`src/rtl/memory_controller.sv`:
```
// Byte-serial memory port initiator: assembles/splits 1/2/4-byte transfers for an
// instruction port and a data port. `MEM_CTRL_SIGN_EXT_EN adds data_signed for sub-word sign extension.
module memory_controller #(
  parameter int ADDR_WIDTH = 17,
  parameter int LEN        = 32,
  parameter int BYTE_SIZE  = 8
) (
  input  logic                  clk,
  input  logic                  rst,
  input  logic                  inst_req,
  input  logic [ADDR_WIDTH-1:0] inst_addr,
  output logic [LEN-1:0]        inst_data,
  output logic                  inst_done,
  input  logic                  data_req,
  input  logic                  data_we,
  input  logic [1:0]            data_size,
  input  logic [ADDR_WIDTH-1:0] data_addr,
  input  logic [LEN-1:0]        data_wdata,
`ifdef MEM_CTRL_SIGN_EXT_EN
  input  logic                  data_signed,
`endif
  output logic [LEN-1:0]        data_rdata,
  output logic                  data_done,
  output logic [1:0]            mem_vis_signal,
  output logic [ADDR_WIDTH-1:0] mem_vis_addr,
  output logic [BYTE_SIZE-1:0]  writen_data,
  input  logic [BYTE_SIZE-1:0]  mem_data
);

  localparam int NB = LEN / BYTE_SIZE;

  localparam logic [2:0] S_IDLE    = 3'd0;
  localparam logic [2:0] S_INST_RD = 3'd1;
  localparam logic [2:0] S_DATA_RD = 3'd2;
  localparam logic [2:0] S_DATA_WR = 3'd3;
  localparam logic [2:0] S_DONE    = 3'd4;

  localparam logic [1:0] CMD_IDLE      = 2'b00;
  localparam logic [1:0] CMD_READ_INST = 2'b01;
  localparam logic [1:0] CMD_READ_DATA = 2'b10;
  localparam logic [1:0] CMD_WRITE     = 2'b11;

  // Requesters hold req until their done pulse; the DONE cycle keeps a
  // still-high stale request from being re-accepted.
  logic [2:0]            state;
  logic [2:0]            cnt;
  logic [2:0]            nbytes;
  logic [ADDR_WIDTH-1:0] addr_q;
  logic [LEN-1:0]        wdata_q;
  logic [LEN-1:0]        rd_buf;
  logic                  signed_q;

  logic                  signed_in;
  logic [2:0]            size_n;
  logic [2:0]            next_idx;
  logic [2:0]            cap_idx;
  logic [LEN-1:0]        merged;
  logic [LEN-1:0]        extended;
  logic [BYTE_SIZE-1:0]  wr_byte;
  logic                  sign_bit;
  logic                  fill;

`ifdef MEM_CTRL_SIGN_EXT_EN
  assign signed_in = data_signed;
`else
  assign signed_in = 1'b0;
`endif

  always_comb begin
    case (data_size)
      2'b00:   size_n = 3'd1;
      2'b01:   size_n = 3'd2;
      default: size_n = 3'd4;
    endcase
  end

  // cnt holds the number of edges since acceptance minus one, so at the
  // current edge byte cnt+1 is issued and byte cnt-1 is captured.
  assign next_idx = cnt + 3'd1;
  assign cap_idx  = cnt - 3'd1;

  always_comb begin
    merged = rd_buf;
    for (int b = 0; b < NB; b++) begin
      if (cap_idx == 3'(b)) begin
        merged[b*BYTE_SIZE +: BYTE_SIZE] = mem_data;
      end
    end
  end

  always_comb begin
    case (nbytes)
      3'd1:    sign_bit = merged[BYTE_SIZE-1];
      3'd2:    sign_bit = merged[2*BYTE_SIZE-1];
      default: sign_bit = merged[LEN-1];
    endcase
    fill     = signed_q & sign_bit;
    extended = merged;
    for (int i = BYTE_SIZE; i < LEN; i++) begin
      if (i >= int'(nbytes) * BYTE_SIZE) begin
        extended[i] = fill;
      end
    end
  end

  always_comb begin
    wr_byte = '0;
    for (int b = 0; b < NB; b++) begin
      if (next_idx == 3'(b)) begin
        wr_byte = wdata_q[b*BYTE_SIZE +: BYTE_SIZE];
      end
    end
  end

  always_ff @(posedge clk) begin
    if (rst) begin
      state          <= S_IDLE;
      cnt            <= '0;
      nbytes         <= '0;
      addr_q         <= '0;
      wdata_q        <= '0;
      rd_buf         <= '0;
      signed_q       <= 1'b0;
      mem_vis_signal <= CMD_IDLE;
      mem_vis_addr   <= '0;
      writen_data    <= '0;
      inst_done      <= 1'b0;
      data_done      <= 1'b0;
      inst_data      <= '0;
      data_rdata     <= '0;
    end else begin
      inst_done <= 1'b0;
      data_done <= 1'b0;
      case (state)
        S_IDLE: begin
          cnt    <= '0;
          rd_buf <= '0;
          if (data_req) begin
            addr_q       <= data_addr;
            wdata_q      <= data_wdata;
            nbytes       <= size_n;
            signed_q     <= signed_in;
            mem_vis_addr <= data_addr;
            if (data_we) begin
              state          <= S_DATA_WR;
              mem_vis_signal <= CMD_WRITE;
              writen_data    <= data_wdata[BYTE_SIZE-1:0];
            end else begin
              state          <= S_DATA_RD;
              mem_vis_signal <= CMD_READ_DATA;
            end
          end else if (inst_req) begin
            addr_q         <= inst_addr;
            nbytes         <= 3'd4;
            signed_q       <= 1'b0;
            mem_vis_addr   <= inst_addr;
            state          <= S_INST_RD;
            mem_vis_signal <= CMD_READ_INST;
          end else begin
            mem_vis_signal <= CMD_IDLE;
          end
        end
        S_INST_RD, S_DATA_RD: begin
          cnt <= next_idx;
          if (cnt != 3'd0) begin
            rd_buf <= merged;
          end
          if (next_idx < nbytes) begin
            mem_vis_signal <= (state == S_INST_RD) ? CMD_READ_INST : CMD_READ_DATA;
            mem_vis_addr   <= addr_q + ADDR_WIDTH'(next_idx);
          end else begin
            mem_vis_signal <= CMD_IDLE;
          end
          if (cnt == nbytes) begin
            state <= S_DONE;
            if (state == S_INST_RD) begin
              inst_data <= extended;
              inst_done <= 1'b1;
            end else begin
              data_rdata <= extended;
              data_done  <= 1'b1;
            end
          end
        end
        S_DATA_WR: begin
          cnt <= next_idx;
          if (next_idx < nbytes) begin
            mem_vis_signal <= CMD_WRITE;
            mem_vis_addr   <= addr_q + ADDR_WIDTH'(next_idx);
            writen_data    <= wr_byte;
          end else begin
            mem_vis_signal <= CMD_IDLE;
            data_done      <= 1'b1;
            state          <= S_DONE;
          end
        end
        S_DONE: begin
          mem_vis_signal <= CMD_IDLE;
          state          <= S_IDLE;
        end
        default: begin
          mem_vis_signal <= CMD_IDLE;
          state          <= S_IDLE;
        end
      endcase
    end
  end

endmodule

```
`config.mk`:
```
export PLATFORM = ihp-sg13g2
export DESIGN_NAME = memory_controller
export DESIGN_NICKNAME = d
export VERILOG_FILES = /design/src/rtl/memory_controller.sv
export SDC_FILE = /design/constraint.sdc
export NUM_CORES = 1
export LEC_CHECK = 0
export BUFFER_PORTS_ARGS = -buffer_cell sg13g2_buf_2
export CAP_MARGIN = 20
export CORE_AREA = 20 20 403 215
export DETAILED_ROUTE_END_ITERATION = 7
export DIE_AREA = 0 0 423 235
export PLACE_DENSITY = 0.43
export SLEW_MARGIN = 0
export SYNTH_ARGS = -nofsm -noshare
export SYNTH_HDL_FRONTEND = slang
export SYNTH_SLANG_ARGS = --single-unit
```
`constraint.sdc`:
```
create_clock -name clk -period 1.4 [get_ports clk]
set_input_delay 0.14 -clock clk [delete_from_list [all_inputs] [get_ports clk]]
set_output_delay 0.14 -clock clk [all_outputs]
set_load 0.05 [all_outputs]
```
==> metrics, run 1 <==
final standard cell area without fillers=0.0242 mm²; total gr overflow=0; Worst path most repeated cell=sg13g2_and2_1; required time at the endpoint of the critical path=1.58 ns; FILL cells=around 4800; I/O pin total=174; run status=complete, but fails checks; Slew Limit Fails=0; worst skew pair latency=0.30 ns; overall via count from detail_route=8702; DR iter-0 viols=roughly 350; part of the Yosys area used for sequential elements=49.2%; maximum buffer depth of the clock tree=3; Clock Power Share=between 30% and 40%; power share of the combinational group=19.3%; slew of the pin with the lowest slew margin=0.461 ns; TritonCTS clock tree=done; average wire per cell in the routed design=28.3 µm; vias in the first global route=9306; tap cell count=0; Critical Path Fanout Max=6; Worst Path Arrival=1.57 ns; WS Path Type=reg2reg; clock-pin slew reported for the worst setup and hold paths after clock tree synthesis=0.02 ns; Final setup viols=0; Final Instance Count excl. Fillers=~1600; post-route total power=18.8 mW; Die X=roughly 420 µm; # placed instances=between 1500 and 2000; Top Family by Delay on Critical Path=buffers and inverters; time the final worst path needs with I/O delays and setup=around 1.4 ns; num rows=50; Slew HR=81.6%; number of antenna repair diodes=0; core occupancy in the finished layout=between 30% and 40%; Primary FF master, synth=sg13g2_dfrbpq_1; placed instance area=0.0212 mm²; final clock skew=0.00474 ns; reg-to-reg setup timing slack=0.01 ns; launching element type of the critical path=flop; Routability Congestion=0.477; CTS H-tree depth=5; power density of the placed cells=approximately 780 mW/mm²; final setup slack of the worst path=0.00985 ns; final period utilization=a little under 100%; area of the placeable core=around 0.072 mm²; total clock buffers created by CTS=49; number of antenna violations at the first check in global routing=0; failing checks=max-fanout violations; number of instances in the synthesized netlist=1112; type of the worst min-delay path=in2reg; pins over their fanout limit=1; Max-cap violations=0; Distinct cells, synth=38; Vert. Die Dim=roughly 240 µm; buffer and inverter count on the worst path=3; synthesized area per cell=16.4 µm²; total leakage power=3140 nW; cells along the critical path=buf_8 -> and2_1 -> a221oi_1 -> buf_4 -> buf_2 -> nand4_1 -> mux2_1 -> o21ai_1 -> and2_1; highest ir drop seen on vdd=roughly 29 mV; wire length of the first global-routing pass=between 60000 and 70000 µm; #FFs+latches synth=between 150 and 200; Critical Path Sink Type=flop; estimated wirelength of the detail-placed design=36400 µm; Clock Tree Root=sg13g2_buf_16; Warnings, synthesis=1; FMAX=719 MHz; sequential share of power=42.8%; net switching component of the power=4.53 mW; ratio of cells with drive above 1 in the final layout=25.9%; Slowest cell on crit path=sg13g2_dfrbpq_2; sum of routed wire length over all layers=approximately 46000 µm; count of nets after finishing=1686; pre-CTS setup slack=-0.117 ns; number of buffers added on ports=roughly 170; antenna viol nets, final=0; DIE AREA=~0.099 mm²; Fin Hold WS=between 0.03 and 0.04 ns; post-DR vias/cell=5.40; largest incremental delay on the critical path=0.21 ns; cell area after technology mapping=0.0182 mm²; TritonRoute pass-1 iters=4; starting utilization of the core area=between 20% and 30%; summed negative setup slack over all endpoints=0 ns; number of remaining DRC errors=0; unrepaired setup endpoints after global routing=true; Sw Share=24.0%; Total Routing Usage GR=5.98%; CTS sink count=183; internal power consumption=14.3 mW; largest net degree at the start of global routing=17; number of hold violations in the final report=0; Syn-to-layout area delta=32.9%
==> cell families after synthesis <==
kind of cell,Yosys count,share of synthesized area [%]
xor+xnor,16,1.27
flops,183,49.2
mux,45,4.48
simple gates,502,23.2
buf+inv,125,8.50
compound gates,240,13.3
other cells,1,0.0398
==> cell type report <==
cell class	instances	area, µm²	area share, %
Multi-Input combinational cell	803	7820	32.3
Tie cell	183	1330	5.48
Sequential cell	183	8970	37.0
Timing Repair Buffer	369	3750	15.5
Inverter	16	88.9	0.367
Clock inverter	9	49.0	0.202
Clock buffer	49	2220	9.17
==> Yosys cell counts (6+ instances only) <==
library cell,instances,area [µm²]
sg13g2_buf_2,25,227
sg13g2_xor2_1,11,160
sg13g2_buf_8,17,401
sg13g2_and3_1,6,76.2
sg13g2_dfrbpq_1,183,8960
sg13g2_buf_16,7,318
sg13g2_a22oi_1,45,488
sg13g2_o21ai_1,52,472
sg13g2_nand2_2,11,120
sg13g2_or2_1,7,63.5
sg13g2_nand2_1,203,1470
sg13g2_inv_1,15,81.6
sg13g2_nor3_1,22,200
sg13g2_a21oi_2,20,290
sg13g2_nor3_2,9,147
sg13g2_nor2_2,35,381
sg13g2_buf_4,11,160
sg13g2_buf_1,49,356
sg13g2_nand2b_1,14,127
sg13g2_and2_1,38,345
sg13g2_a221oi_1,7,102
sg13g2_nand3_1,21,191
sg13g2_a21oi_1,111,1010
sg13g2_mux2_1,45,816
sg13g2_nor2_1,111,806
sg13g2_nand4_1,6,65.3
==> metal layers <==
metal   part of all wire [%]  global-route usage, %  vias to the layer above  routed length, µm
Metal1                     -                      -                     4677                  -
Metal2                    58                   15.1                     3932              26500
Metal3                    41                   9.39                       93              18700
Metal4                  0.92                      0                        0                419
Metal5                     0                      0                        -                  0
==> repair_timing <==
item,4_1_cts,5_1_grt
setup buffers,5,13
hold buffers,14,0
hold endpoints to repair,14,0
pin swaps,5,30
gates resized for setup,14,66
endpoints found under the setup margin,29,118
==> state kept, by name, indices dropped and copies added (netlist names) <==
| name | flops |
|---|---|
| inst_data | 32 |
| writen_data | 8 |
| mem_vis_signal | 2 |
| rd_buf | 32 |
| inst_done | 1 |
| addr_q | 17 |
| nbytes | 3 |
| cnt | 3 |
| mem_vis_addr | 17 |
| data_done | 1 |
| data_rdata | 32 |
| wdata_q | 32 |
| state | 3 |
==> tightest hold or removal path, stage by stage <==
cell and delay [ns]:
sg13g2_buf_2 0.06, sg13g2_nand2_1 0.04, sg13g2_a21oi_1 0.05
==> power by group through the flow <==
stage	Clock (mW)	Combinational, mW	Sequential (mW)
2_1_floorplan	0	2.12	8.45
3_3_place_gp	0	3.44	8.10
3_5_place_dp	0	3.45	8.12
4_1_cts	7.27	3.51	8.07
5_1_grt	7.48	4.01	8.12
6_report	7.14	3.64	8.06
==> worst paths after layout <==
check	cells past startpoint	start	end
setup / recovery	9	cnt[2]	mem_vis_addr[10]
hold / removal	3	data_wdata[14]	wdata_q[14]
setup reg to reg	9	cnt[2]	mem_vis_addr[10]
hold reg to reg	2	mem_vis_addr[1]	mem_vis_addr[1]
==> layout by cell type, fill, tap and decap left out, types with 5 or more instances in the layout <==
cell type               n
sg13g2_nand2b_1        14
sg13g2_nand2_1        193
sg13g2_a21oi_1        101
sg13g2_buf_16          49
sg13g2_nand3b_1         5
sg13g2_xor2_1          11
sg13g2_nand2_2         21
sg13g2_a21oi_2         30
sg13g2_o21ai_1         52
sg13g2_tiehi          183
sg13g2_a21o_1           5
sg13g2_nand4_1          6
sg13g2_and3_1           5
sg13g2_a22oi_1         45
sg13g2_dlygate4sd3_1   14
sg13g2_nand3_1         21
sg13g2_buf_4           16
sg13g2_xnor2_1          5
sg13g2_and2_1          35
sg13g2_nor2_2          37
sg13g2_or2_1            5
sg13g2_dfrbpq_1       179
sg13g2_inv_1           24
sg13g2_nor2_1         109
sg13g2_nor3_1          21
sg13g2_buf_8           27
sg13g2_buf_1           99
sg13g2_nor3_2          10
sg13g2_mux2_1          45
sg13g2_buf_2          213
sg13g2_a221oi_1         7
Power figures use the tool's default switching activity.
==> run 2, diff against run 1 <==
--- a/config.mk
+++ b/config.mk
@@ -7,10 +7,10 @@
 export LEC_CHECK = 0
 export BUFFER_PORTS_ARGS = -buffer_cell sg13g2_buf_2
 export CAP_MARGIN = 20
-export CORE_AREA = 20 20 403 215
+export CORE_AREA = 20 20 274 151
 export DETAILED_ROUTE_END_ITERATION = 7
-export DIE_AREA = 0 0 423 235
-export PLACE_DENSITY = 0.43
+export DIE_AREA = 0 0 294 171
+export PLACE_DENSITY = 0.83
 export SLEW_MARGIN = 0
 export SYNTH_ARGS = -nofsm -noshare
 export SYNTH_HDL_FRONTEND = slang
==> run 2 against run 1 <==
  * Non-clock buffer count decreased by 7
  * Die area decreased by 49%
  * The run ends with max-fanout violations, negative setup slack unresolved
  * Final area down 3.7%
  * Critical endpoint unchanged
==> metrics, run 2 (synthesis gave the netlist of run 1 again) <==
worst r2r dst=mem_vis_addr[10] (unchanged); final setup slack of the worst path=-0.0337 ns (was 0.00985 ns); area of the placeable core=0.0316 mm² (was 0.0723 mm²); Metal2 Usage GRT=28.9% (was 15.1%); post-DR vias/cell=5.76 (was 5.40); highest ir drop seen on vdd=11.8 mV (was 28.8 mV); number of cells traversed by the worst register-to-register path=9 (unchanged); Clock Tree Root=sg13g2_buf_8 (was sg13g2_buf_16); number of hold violations in the final report=0 (unchanged); pre-CTS setup slack=-0.0328 ns (was -0.117 ns); Final Instance Count excl. Fillers=1605 (was 1612); total gr overflow=0 (unchanged); launching element type of the critical path=flop (unchanged); required time at the endpoint of the critical path=1.65 ns (was 1.58 ns); wire length of the first global-routing pass=62200 µm (was 68600 µm); clock-pin slew reported for the worst setup and hold paths after clock tree synthesis=0.03 ns (was 0.02 ns); I/O pin total=174 (unchanged); vias in the first global route=8999 (was 9306); worst hold path cell count=3 (unchanged); number of antenna violations at the first check in global routing=0 (unchanged); power density of the placed cells=715 mW/mm² (was 778 mW/mm²); Syn-to-layout area delta=28.1% (was 32.9%); average wire per cell in the routed design=26.0 µm (was 28.3 µm); failing checks=max-fanout violations, negative setup slack (was max-fanout violations); unrepaired setup endpoints after global routing=true (unchanged); Routability Congestion=0.490 (was 0.477); Slew HR=85.6% (was 81.6%); placed instance area=0.0210 mm² (was 0.0212 mm²); final clock skew=0.00471 ns (was 0.00474 ns); # placed instances=1503 (was 1522); global routing usage on Metal3=14.6% (was 9.39%); pins over their fanout limit=1 (unchanged); most common cell after layout, fill and taps aside=sg13g2_buf_2 (unchanged); busiest layer in global routing=Metal2 (unchanged); Die X=294 µm (was 423 µm); count of nets after finishing=1679 (was 1686); DR iter-0 viols=743 (was 346); Max-cap violations=0 (unchanged); CTS H-tree depth=5 (unchanged); slew of the pin with the lowest slew margin=0.361 ns (was 0.461 ns); antenna viol nets, final=0 (unchanged); number of remaining DRC errors=0 (unchanged); highest-count cells in the layout ignoring fill and taps=sg13g2_buf_2 (205), sg13g2_nand2_1 (203), sg13g2_tiehi (183) (was sg13g2_buf_2 (213), sg13g2_nand2_1 (193), sg13g2_tiehi (183)); TritonCTS clock tree=done (unchanged); TritonRoute pass-1 iters=4 (unchanged); WS Path Type=reg2reg (unchanged); final period utilization=102% (was 99.3%); launch point of the worst reg-to-reg path=cnt[0] (was cnt[2]); core occupancy in the finished layout=73.8% (was 33.5%); Critical Path Sink Type=flop (unchanged); Critical Path Fanout Max=5 (was 6); Vert. Die Dim=171 µm (was 235 µm); Total Routing Usage GR=10.6% (was 5.98%); Worst Path Arrival=1.69 ns (was 1.57 ns); reg-to-reg setup timing slack=-0.03 ns (was 0.01 ns); FMAX=698 MHz (was 719 MHz); worst skew pair latency=0.37 ns (was 0.30 ns); estimated wirelength of the detail-placed design=30500 µm (was 36400 µm); run status=complete, but fails checks (unchanged); tap cell count=0 (unchanged); grt Metal4 use=0.428% (was 0%); total clock buffers created by CTS=49 (unchanged); starting utilization of the core area=57.7% (was 25.2%); overall via count from detail_route=9247 (was 8702); num rows=33 (was 50); maximum buffer depth of the clock tree=3 (unchanged); number of antenna repair diodes=0 (unchanged); final standard cell area without fillers=0.0233 mm² (was 0.0242 mm²); Final setup viols=1 (was 0); largest net degree at the start of global routing=17 (unchanged); total leakage power=689 nW (was 3140 nW); type of the worst min-delay path=in2reg (unchanged); ratio of cells with drive above 1 in the final layout=23.9% (was 25.9%); sum of routed wire length over all layers=41700 µm (was 45600 µm); summed negative setup slack over all endpoints=-0.0337 ns (was 0 ns); number of buffers added on ports=173 (unchanged); CTS sink count=183 (unchanged); Slew Limit Fails=0 (unchanged); hold path endpoint=nbytes[2] (was wdata_q[14]); launch point of the worst hold path=data_size[1] (was data_wdata[14]); time the final worst path needs with I/O delays and setup=1.43 ns (was 1.39 ns); DIE AREA=0.0503 mm² (was 0.0994 mm²)
==> run 2: cell type report <==
| type | count | area [µm²] |
|---|---|---|
| Tie cell | 183 | 1330 |
| Clock buffer | 49 | 1500 |
| Sequential cell | 183 | 8980 |
| Fill cell | 1359 | 8270 |
| Inverter | 16 | 88.9 |
| Clock inverter | 9 | 49.0 |
| Multi-Input combinational cell | 803 | 7760 |
| Timing Repair Buffer | 362 | 3630 |
==> run 2: metrics by stage <==
| stage | total power [mW] | hold WS, ns |
|---|---|---|
| 6_report | 16.7 | 0.0370 |
| 5_1_grt | 17.3 | 0.0140 |
| 4_1_cts | 16.5 | 0.00283 |
| 3_5_place_dp | 11.3 | 0.282 |
| 3_3_place_gp | 11.2 | 0.281 |
| 2_1_floorplan | 10.6 | 0.246 |
==> run 2: timing repair <==
| action | 4_1_cts | 5_1_grt |
|---|---|---|
| hold endpoints to repair | 38 | 0 |
| setup endpoints to repair | 16 | 135 |
| hold buffers | 34 | 0 |
| pin swaps | 4 | 21 |
| resized for setup | 8 | 45 |
| setup buffers | 3 | 7 |
==> run 2: critical path, stage by stage, from the launching register on <==
cell	delay [ns]
sg13g2_dfrbpq_2	0.21
sg13g2_buf_8	0.09
sg13g2_o21ai_1	0.05
sg13g2_a221oi_1	0.18
sg13g2_buf_2	0.17
sg13g2_buf_8	0.09
sg13g2_nand4_1	0.13
sg13g2_mux2_1	0.17
sg13g2_o21ai_1	0.11
sg13g2_and2_1	0.11
==> run 2: how the worst max path moves through the flow <==
stage	start	cells after the start	slack [ns]	endpoint
after floorplan	cnt[0]	8	0.17	data_rdata[4]
after global placement	cnt[0]	9	0.003	mem_vis_addr[5]
after detailed placement	cnt[0]	9	-0.03	mem_vis_addr[5]
after CTS	nbytes[0]	7	0.005	writen_data[5]
after global routing	cnt[0]	9	-0.10	mem_vis_addr[10]
final	cnt[0]	9	-0.03	mem_vis_addr[10]
==> run 2: layer usage <==
| layer | vias to the layer above | share of wire (%) | routed length (µm) |
|---|---|---|---|
| Metal1 | 4657 | - | - |
| Metal5 | - | 0.14 | 58 |
| Metal3 | 398 | 38 | 15700 |
| Metal4 | 6 | 6.0 | 2520 |
| Metal2 | 4186 | 56 | 23500 |
==> run 2: power breakdown <==
part / total (mW) / switching, mW / internal (mW)
clock: 5.11 / 1.70 / 3.41
sequential: 8.06 / 0.259 / 7.81
combinational: 3.52 / 2.22 / 1.30
total: 16.7 / 4.17 / 12.5
